===== config.mk =====
export PLATFORM = ihp-sg13g2
export DESIGN_NAME = cla_seq_add_ctrl
export DESIGN_NICKNAME = d
export VERILOG_FILES = /design/src/rtl/cla_seq_add_ctrl.sv
export SDC_FILE = /design/constraint.sdc
export NUM_CORES = 1
export LEC_CHECK = 0
export ABC_AREA = 1
export BUFFER_PORTS_ARGS = -buffer_cell sg13g2_buf_2
export CAP_MARGIN = 20
export CORE_ASPECT_RATIO = 0.8
export CORE_UTILIZATION = 35
export CTS_CLUSTER_DIAMETER = 50
export DETAILED_ROUTE_END_ITERATION = 10
export PLACE_DENSITY = 0.69
export SKIP_CTS_REPAIR_TIMING = 1
export SYNTH_ARGS = -nofsm -noshare
export SYNTH_HDL_FRONTEND = slang
export SYNTH_SLANG_ARGS = --single-unit

===== constraint.sdc =====
create_clock -name clk -period 1.15 [get_ports clk]
set_input_delay 0.115 -clock clk [delete_from_list [all_inputs] [get_ports clk]]
set_output_delay 0.115 -clock clk [all_outputs]
set_load 0.01 [all_outputs]

===== src/rtl/cla_seq_add_ctrl.sv =====
// ---------------------------------------------------------------------------
// cla_seq_add_ctrl
//
// Purpose:
//   Multi-cycle add/subtract controller that time-shares one external
//   SLICE-bit carry-lookahead slice. A WIDTH-bit operation is processed one
//   chunk per cycle, LSB chunk first. The group carry ripples between chunks
//   using the slice's group propagate/generate outputs.
//
// Ports:
//   clk, rst_n             rising-edge clock, asynchronous active-low reset
//   in_valid/in_ready      operand handshake (in_a, in_b, in_sub)
//   out_valid/out_ready    result handshake (out_sum, out_cout, out_ovf,
//                          out_zero)
//   slice_a/b/c            chunk operands and carry-in driven to the slice
//   slice_r/p/g            slice sum, group propagate, group generate
// ---------------------------------------------------------------------------
module cla_seq_add_ctrl #(
   parameter int WIDTH = 64,
   parameter int SLICE = 16
) (
   input  logic             clk,
   input  logic             rst_n,
   input  logic             in_valid,
   output logic             in_ready,
   input  logic [WIDTH-1:0] in_a,
   input  logic [WIDTH-1:0] in_b,
   input  logic             in_sub,
   output logic             out_valid,
   input  logic             out_ready,
   output logic [WIDTH-1:0] out_sum,
   output logic             out_cout,
   output logic             out_ovf,
   output logic             out_zero,
   output logic [SLICE-1:0] slice_a,
   output logic [SLICE-1:0] slice_b,
   output logic             slice_c,
   input  logic [SLICE-1:0] slice_r,
   input  logic             slice_p,
   input  logic             slice_g
);

   localparam int NSLICE = WIDTH / SLICE;
   localparam int IDXW   = (NSLICE > 1) ? $clog2(NSLICE) : 1;

   typedef enum logic [1:0] {
      IDLE,
      RUN,
      DONE
   } state_e;

   state_e            state_q;
   logic [WIDTH-1:0]  opA_q;
   logic [WIDTH-1:0]  opB_q;
   logic [WIDTH-1:0]  sum_q;
   logic              carry_q;
   logic [IDXW-1:0]   idx_q;
   logic              outValid_q;
   logic              cout_q;
   logic              ovf_q;
   logic              zero_q;

   logic [WIDTH-1:0]  sum_d;
   logic              carry_d;

   // Chunk selection for the shared slice. A constant-index loop is used
   // instead of a variable part-select so every select stays static. The
   // slice only sees live operands while RUN is active; otherwise it is
   // driven quiet. sum_d is the running sum with the current chunk merged in,
   // which lets the final pass compute the flags on the complete result.
   always_comb begin
      slice_a = '0;
      slice_b = '0;
      slice_c = 1'b0;
      sum_d   = sum_q;
      carry_d = slice_g | (slice_p & carry_q);
      for (int i = 0; i < NSLICE; i++) begin
         if (idx_q == IDXW'(i)) begin
            sum_d[i*SLICE +: SLICE] = slice_r;
            if (state_q == RUN) begin
               slice_a = opA_q[i*SLICE +: SLICE];
               slice_b = opB_q[i*SLICE +: SLICE];
            end
         end
      end
      if (state_q == RUN) begin
         slice_c = carry_q;
      end
   end

   // Main controller FSM. Subtraction is folded into the operand capture:
   // B is inverted and the initial carry is 1, completing the two's
   // complement. Overflow compares the sign of A against the sign of the
   // (possibly inverted) B that actually went through the adder. Result
   // registers are only written during RUN, so they hold steady in DONE.
   always_ff @(posedge clk or negedge rst_n) begin
      if (!rst_n) begin
         state_q    <= IDLE;
         opA_q      <= '0;
         opB_q      <= '0;
         sum_q      <= '0;
         carry_q    <= 1'b0;
         idx_q      <= '0;
         outValid_q <= 1'b0;
         cout_q     <= 1'b0;
         ovf_q      <= 1'b0;
         zero_q     <= 1'b0;
      end else begin
         case (state_q)
            IDLE: begin
               if (in_valid) begin
                  opA_q   <= in_a;
                  opB_q   <= in_sub ? ~in_b : in_b;
                  carry_q <= in_sub;
                  idx_q   <= '0;
                  state_q <= RUN;
               end
            end
            RUN: begin
               sum_q   <= sum_d;
               carry_q <= carry_d;
               idx_q   <= idx_q + IDXW'(1);
               if (idx_q == IDXW'(NSLICE - 1)) begin
                  idx_q      <= '0;
                  state_q    <= DONE;
                  outValid_q <= 1'b1;
                  cout_q     <= carry_d;
                  ovf_q      <= (opA_q[WIDTH-1] == opB_q[WIDTH-1]) &
                                (sum_d[WIDTH-1] != opA_q[WIDTH-1]);
                  zero_q     <= (sum_d == '0);
               end
            end
            DONE: begin
               if (out_ready) begin
                  outValid_q <= 1'b0;
                  state_q    <= IDLE;
               end
            end
            default: begin
               state_q <= IDLE;
            end
         endcase
      end
   end

   // Output mapping; in_ready is a pure decode of the state register.
   assign in_ready  = (state_q == IDLE);
   assign out_valid = outValid_q;
   assign out_sum   = sum_q;
   assign out_cout  = cout_q;
   assign out_ovf   = ovf_q;
   assign out_zero  = zero_q;

endmodule


==> impl_metrics.toml, run 1 <==
[worst_setup_path]
start_kind = "flip-flop"
critPathMaxFanout = 7
criticalPathCategory = "flip-flop to primary output"
cp_data_required_time_ns = 1.03
reg2reg_setup_slack_ns = -0.15
critPathArrivalTime_ns = 1.25
endpoint_kind = "primary output"

[floorplanning]
fp.dieW_um = 289
taps = 0
die_y_um = 238
start_util_pct = 35.6
ios = 253
die-area_um2 = 69000
core_um2 = 50900
rows = 53

[finish]
drive_above_1_share_pct = 32.1
antenna_cells = 0
syn2layout_area_growth_pct = 40.5
finalInstanceArea_um2 = 25500
num-nets-final = 1644

[global_routing]
grt_pass1_wl_um = 66400
grt.total_usage_pct = 8.35
overflow = 0
grt_pass1_vias = 8886
grt_max_degree = 9
antenna_found_initial = 0

[sta]
worst_slack_ns = -0.219
grt_setup_unrepaired = "true"
finalCriticalPeriod_ns = 1.37
fanout_violations = 0
clock_skew_ns = 0.00769
slew_viol_final = 0
worst_pin_slew_ns = 0.239
setup_viol = 34
max_freq_ghz = 0.730
final-hold-violation-count = 0
fin_crit_sh_pct = 119
tns_ns = -5.98
slew_headroom_pct = 90.5

[power_and_ir_drop]
power_frac_clock_pct = 20.8
p_comb_share_pct = 35.8
pwr-share-seq_pct = 43.4
internal_power_mw = 26.2
p_switching_mw = 9.98
peakVddDrop_mv = 71.8
netSwitchingFraction_pct = 27.6
leakagePower_nw = 1820
power.density_nw_per_um2 = 1420

[cts]
cts_made_buffers = 40
htreeDepth = 3
cts_tree = "done"
clock_path_buffers = 3
cts-root-buf = "buf_8"
cts.clk_slew.worst_paths_ns = 0.02
cts_sinks = 201
clk_latency_ns = 0.29

[synthesis]
ys_types = 22
synth_top_area_share_pct = 54.4
synthesis.instances = 984
ys_ff_latch = 201
syn_area_per_cell_um2 = 18.4
synth_nets = 1135
synth_top_cell_by_area = "dfrbpq_1"
ys_seq_area_share_pct = 54.4
synthTopCellsByArea = "dfrbpq_1 (54%), mux2_1 (11%), nand2_1 (7.2%)"
syn-cell-area_um2 = 18100
synth_warnings = 1

[placed_design]
io_buffers = 252
dp_hpwl_um = 36300
place.gp.congestion = 0.604
placed_cell_area_um2 = 21700

[drt]
via_per_inst = 5.73
drtAntennaViolNets = 0
num_vias = 8627
wl_um = 46400
first_pass_iters = 4
avgRoutedWirePerCell_um = 30.8
drtIter0Drc = 391
drc = 0

[outcome]
outcome = "complete, but fails checks"
violations = "negative setup slack"

[run]
drv_cap = 0

[min_path]
holdCritPathClass = "input pin to flip-flop"
## routing by layer
| layer | vias to the layer above | GRT usage [%] | wire length [um] |
|---|---|---|---|
| Metal3 | 121 | 15.7 | 23700 |
| Metal1 | 4539 | - | - |
| Metal5 | - | 0 | 0 |
| Metal2 | 3967 | 17.8 | 22100 |
| Metal4 | 0 | 0 | 678 |
## sequential cells by signal, indices dropped and copies added (netlist names)
name	cells
state_q	2
carry_q	1
out_ovf	1
opA_q	64
out_valid	1
out_cout	1
out_zero	1
opB_q	64
out_sum	64
idx_q	2
## cell type report
| type | instances | area, um2 |
|---|---|---|
| fillers | 2792 | 25400 |
| clock inverters | 9 | 78.0 |
| inverters | 30 | 196 |
| flip-flops and latches | 201 | 9850 |
| repair buffers | 535 | 6030 |
| multi-input cells | 685 | 7450 |
| clock buffers | 46 | 1850 |
## power groups by stage
stage	Clock (mW)	Sequential, mW	Combinational, mW
floorplan	0	15.4	6.65
global placement	0	15.7	11.1
detailed placement	0	15.7	11.3
CTS	7.58	15.7	11.3
global route	7.85	16.0	14.0
finish	7.54	15.7	13.0
## worst max-delay path, cell delays in order (launching register included)
cell	delay, ns
dfrbpq_2	0.19
buf_8	0.09
inv_8	0.02
buf_1	0.07
nor2_2	0.08
buf_8	0.12
buf_8	0.09
a22oi_1	0.09
a21oi_2	0.10
buf_2	0.11
## cell families (layout without fill, tap and decap cells)
family,Yosys count,count (layout),synth area share [%]
DFF,201,201,54.4
muxes,108,108,10.8
buffers and inverters,98,620,5.24
AOI/OAI and AO/OA,203,203,10.8
xor gates and xnor gates,64,64,5.13
and+or+nand+nor,310,310,13.6
## path summary, 6_finish.rpt
| path | start | to | depth (start not counted) |
|---|---|---|---|
| min in group asynchronous | rst_n | opB_q[20]$_DFFE_PN0P_ | 2 |
| worst min-delay path | in_a[37] | opA_q[37]$_DFFE_PN0P_ | 2 |
| worst min register to register | opB_q[62]$_DFFE_PN0P_ | opB_q[62]$_DFFE_PN0P_ | 2 |
| worst max-delay path | idx_q[1]$_DFFE_PN0P_ | slice_a[13] | 9 |
| worst max register to register | idx_q[1]$_DFFE_PN0P_ | out_zero$_DFFE_PN0P_ | 15 |
| max in group asynchronous | rst_n | opA_q[10]$_DFFE_PN0P_ | 5 |
## cells in the mapped netlist
library cell  instances
inv_2                 2
a21o_1                2
a22oi_1              65
buf_8                 7
inv_1                26
nand3_1               9
nor3_1               12
mux2_1              108
xnor2_1              64
a21oi_1              46
inv_8                 2
nor2_2               15
buf_4                 4
nor2_1               59
dfrbpq_1            201
o21ai_1              90
buf_1                31
nand2_2              32
nand2_1             180
buf_2                24
buf_16                2
nor2b_1               3
## layout by cell type, fill, tap and decap left out, drive strengths merged
| cell | count |
|---|---|
| buf | 532 |
| nand2 | 212 |
| dfrbpq | 201 |
| mux2 | 108 |
| o21ai | 90 |
| nor2 | 74 |
| a22oi | 65 |
| xnor2 | 64 |
| dlygate4sd3 | 49 |
| a21oi | 46 |
| inv | 39 |
| nor3 | 12 |
| nand3 | 9 |
| nor2b | 3 |
| a21o | 2 |
## stage by stage
stage,instances,total power [mW],hold slack [ns],worst slack (ns),utilization [%]
CTS,1433,34.6,-0.0373,-0.434,46.5
global route,1506,37.8,0.00309,-0.315,50.0
finish,1506,36.2,0.0332,-0.219,50.0
detailed placement,1378,27.0,0.272,-0.109,42.7
global placement,1376,26.8,0.270,-0.0586,42.7
floorplan,984,22.0,0.196,0.0788,-
Power figures use the tool's default switching activity.
==> run 2, diff against run 1 <==
CTS_CLUSTER_DIAMETER = default   (was 50)
PLACE_DENSITY = 0.67   (was 0.69)
clock period = 1.4 ns   (was 1.15 ns; I/O delays follow)
==> run 2 against run 1 <==
  * The run still ends with negative setup slack unresolved
  * Non-clock buffer count shrank 97
  * Highest routed layer is now Metal5
  * Cell area decreased by 8.0%
  * First-iteration DRC count shrank 21%
  * Clock skew down 0.00083 ns
  * Power down 24%
  * Combinational power fell by 25%
  * Wire length shrank 2.5%
  * Hold slack lost 0.00065 ns
  * Utilization is 4.0 points lower
  * Sequential power shrank 18%
  * Largest cell class unchanged
==> impl_metrics.toml, run 2 (same netlist as run 1, synthesis figures left out) <==
[floorplanning]
start_util_pct = 35.6
ios = 253
core_um2 = 50900
fp.dieW_um = 289
taps = 0
rows = 53
die_y_um = 238
die-area_um2 = 69000

[sta]
clock_skew_ns = 0.00686
tns_ns = -0.0776
setup_viol = 8
worst_slack_ns = -0.0217
worst_pin_slew_ns = 0.250
max_freq_ghz = 0.703
grt_setup_unrepaired = "true"
slew_viol_final = 0
fanout_violations = 0
finalCriticalPeriod_ns = 1.42
final-hold-violation-count = 0
fin_crit_sh_pct = 102
slew_headroom_pct = 90.0

[min_path]
hp-start = "in_a[59]"
holdCritPathClass = "input pin to flip-flop"

[worst_setup_path]
cp_top_family = "buffers and inverters"
startpoint = "idx_q[1]$_DFFE_PN0P_"
endpoint_kind = "primary output"
critPathMaxFanout = 8
start_kind = "flip-flop"
criticalPathCategory = "flip-flop to primary output"
critical_path.max_stage_delay_ns = 0.24
rr_startpoint = "idx_q[1]$_DFFE_PN0P_"
cp_data_required_time_ns = 1.26
path_cells = "buf_2, nor2_2, buf_8, buf_16, buf_16, a22oi_1, a21oi_1, buf_2"
crit_path_top_delay_cell = "dfrbpq_2"
critPathArrivalTime_ns = 1.28
path_buf_inv = 5
reg2reg_setup_slack_ns = 0.01

[finish]
fillers = 2951
layout_commonest_cell = "buf_2"
antenna_cells = 0
syn2layout_area_growth_pct = 29.3
final_cells = 1389
num-nets-final = 1538
ff_latch_area_um2 = 9850
multi_input_area_um2 = 7430
mostFrequentLayoutCells = "buf_2 (271), dfrbpq_1 (199), nand2_1 (179)"
drive_above_1_share_pct = 30.4

[cts]
cts_tree = "done"
clock_path_buffers = 3
htreeDepth = 2
cts_made_buffers = 31
cts_sinks = 201
cts.clk_slew.worst_paths_ns = 0.03
clk_latency_ns = 0.30
cts-root-buf = "buf_8"

[drt]
wl_um = 45200
first_pass_iters = 4
via_per_inst = 5.95
avgRoutedWirePerCell_um = 32.6
drtAntennaViolNets = 0
drc = 0
drtIter0Drc = 307
num_vias = 8259

[outcome]
outcome = "complete, but fails checks"
violations = "negative setup slack"

[global_routing]
busiest_layer = "Metal2"
overflow = 0
antenna_found_initial = 0
grt_pass1_vias = 8822
grt_use_metal2_pct = 17.3
metal3_usage_pct = 15.7
grt.total_usage_pct = 8.25
grt_pass1_wl_um = 65500
grt_max_degree = 9
grt.metal4_usage_pct = 0.0621

[run]
drv_cap = 0

[placed_design]
place.gp.congestion = 0.603
io_buffers = 252
dp_hpwl_um = 36000
dp.cells = 1319

[power_and_ir_drop]
power.density_nw_per_um2 = 1180
leakagePower_nw = 1900
peakVddDrop_mv = 18.8
-- run 2: cell count changes in the layout (fill, tap and decap cells not counted), sizes merged --
cell,change
buf,-70
dlygate4sd3,-39
inv,-8
-- run 2: path summary, 6_finish.rpt --
kind	endpoint	depth (start not counted)
setup / recovery	slice_b[2]	8
hold / removal	opA_q[59]$_DFFE_PN0P_	2
setup reg to reg	out_zero$_DFFE_PN0P_	13
hold reg to reg	opB_q[50]$_DFFE_PN0P_	2
max in group asynchronous	opB_q[4]$_DFFE_PN0P_	4
min in group asynchronous	opA_q[6]$_DFFE_PN0P_	1
-- run 2: final cells by class --
class                           count  area share (%)
Sequential cell                   201            42.0
Multi-Input combinational cell    685            31.7
Timing Repair Buffer              438            19.3
Clock buffer                       34            6.12
Inverter                           30           0.836
Clock inverter                      1          0.0232
-- run 2: power breakdown --
group          internal (mW)  total [mW]  switching, mW
sequential              11.7        12.9           1.23
clock                   3.25        4.97           1.71
combinational           4.90        9.72           4.82
total                   19.8        27.6           7.76
-- run 2: layer usage --
layer | vias up | routed length, um
Metal3 | 106 | 23600
Metal5 | - | 2
Metal1 | 4303 | -
Metal4 | 2 | 765
Metal2 | 3848 | 20900
-- run 2: stage by stage --
step	total power, mW	instance area (um2)	worst slack, ns	hold WS [ns]	utilization, %
6_report	27.6	23400	-0.0217	0.0326	46.0
5_1_grt	28.9	23400	-0.122	0.000154	46.0
4_1_cts	26.6	22500	-0.349	-0.0253	44.3
3_5_place_dp	21.6	21100	-0.00699	0.282	41.4
3_3_place_gp	21.4	21100	0.0115	0.278	41.4
2_1_floorplan	18.1	18100	0.329	0.221	-
==> run 3, diff against run 2 <==
BUFFER_PORTS_ARGS = default   (was -buffer_cell sg13g2_buf_2)
DONT_BUFFER_PORTS = 1   (was default)
PLACE_DENSITY = 0.61   (was 0.67)
==> run 3 against run 2 <==
  * The flow finishes with violations (negative hold slack, max-fanout violations, negative setup slack)
  * Final cell count down 12%
  * Sequential share of layout area up 0.98 points
  * Critical path depth is the same
  * Clock power hardly changed
  * Cell area is 2.3% lower
  * Wire length is 0.41% higher
  * Flip-flop and latch count unchanged
  * Sequential power about the same
  * Clock skew is 0.0023 ns higher
==> impl_metrics.toml, run 3 (same netlist as run 1, synthesis figures left out) <==
[power_and_ir_drop]
peakVddDrop_mv = 63.4
power.density_nw_per_um2 = 1170
leakagePower_nw = 1960
p_total_mw = 26.8

[placed_design]
io_buffers = 0
place.gp.congestion = 0.596
dp_hpwl_um = 32200
place_worst_setup_slack_ns = -0.0216

[drt]
drtAntennaViolNets = 0
avgRoutedWirePerCell_um = 37.3
via_per_inst = 6.41
drc = 0
num_vias = 7809
first_pass_iters = 4
route.metal3.wl_um = 22300
wl_um = 45400
drtIter0Drc = 371
wl_metal2_um = 22100
wl_metal4_um = 980

[worst_setup_path]
cp_data_required_time_ns = 1.26
critPathArrivalTime_ns = 1.30
criticalPathCategory = "flip-flop to primary output"
endpoint_kind = "primary output"
start_kind = "flip-flop"
critPathMaxFanout = 5

[global_routing]
grt_max_degree = 202
overflow = 0
grt_pass1_vias = 7620
antenna_found_initial = 0
grt.total_usage_pct = 7.71
grt_pass1_wl_um = 60200

[run]
drv_cap = 0

[sta]
slew_headroom_pct = 86.3
finalCriticalPeriod_ns = 1.44
worst_pin_slew_ns = 0.344
max_freq_ghz = 0.695
clock_skew_ns = 0.00916
final-hold-violation-count = 15
whs_ns = -0.0492
tns_ns = -0.131
worst_slack_ns = -0.0392
setup_viol = 11
slew_viol_final = 0
fin_crit_sh_pct = 103
fanout_violations = 1
grt_setup_unrepaired = "true"

[floorplanning]
die_y_um = 238
rows = 53
start_util_pct = 35.6
core_um2 = 50900
taps = 0
ios = 253
die-area_um2 = 69000
fp.dieW_um = 289

[cts]
cts_tree = "done"
cts.clk_slew.worst_paths_ns = 0.03
clk_latency_ns = 0.31
cts_made_buffers = 31
cts-root-buf = "buf_8"
cts_sinks = 201
clock_path_buffers = 3
htreeDepth = 2

[min_path]
holdCritPathClass = "input pin to asynchronous set/reset pin"

[finish]
drive_above_1_share_pct = 15.3
antenna_cells = 0
num-nets-final = 1368
mostFrequentLayoutCells = "dfrbpq_1 (199), nand2_1 (178), dlygate4sd3_1 (132)"
layout_commonest_cell = "dfrbpq_1"
syn2layout_area_growth_pct = 26.4

[outcome]
outcome = "complete, but fails checks"
violations = "negative hold slack, max-fanout violations, negative setup slack"
-- run 3: final timing paths --
check / startpoint / endpoint / slack [ns] / cells after the start
max reg2reg: idx_q[0]$_DFFE_PN0P_ / out_zero$_DFFE_PN0P_ / 0.01 / 14
max in group asynchronous: rst_n / opA_q[28]$_DFFE_PN0P_ / 0.73 / 1
min: rst_n / opA_q[6]$_DFFE_PN0P_ / -0.05 / 0
min reg2reg: opB_q[33]$_DFFE_PN0P_ / opB_q[33]$_DFFE_PN0P_ / 0.29 / 2
min in group clk: in_sub / opB_q[5]$_DFFE_PN0P_ / -0.01 / 2
max: idx_q[0]$_DFFE_PN0P_ / slice_a[14] / -0.04 / 8
-- run 3: stage by stage --
step                util (%)  cell area [um2]  hold WS, ns  cells
global route            45.0            22900      -0.0256   1219
detailed placement      36.3            18500        0.231   1030
finish                  45.0            22900      -0.0492   1219
floorplan                  -            18100        0.221    984
CTS                     39.1            19900      -0.0878   1065
global placement        36.3            18500        0.238   1030
-- run 3: cell type report --
type,count,area (um2)
Multi-Input combinational cell,685,7510
Fill cell,2845,28000
Clock buffer,34,1430
Clock inverter,1,5.44
Timing Repair Buffer,268,3900
Sequential cell,201,9850
Inverter,30,192
-- run 3: per-layer routing --
| metal | global-route usage, % | share of wire [%] |
|---|---|---|
| Metal5 | 0 | 0.015 |
| Metal3 | 14.4 | 49 |
| Metal4 | 0.186 | 2.2 |
| Metal2 | 16.4 | 49 |
-- run 3: report_power, final --
group | internal (mW) | switching, mW
sequential | 11.7 | 1.59
combinational | 4.40 | 4.20
clock | 3.25 | 1.74
total | 19.3 | 7.53
-- run 3: critical path, cell delays in order, from the launching register on --
cell,delay (ns)
dfrbpq_2,0.21
buf_8,0.09
inv_8,0.02
nor2_2,0.11
buf_8,0.12
buf_2,0.10
buf_8,0.08
a22oi_1,0.12
a21oi_2,0.14
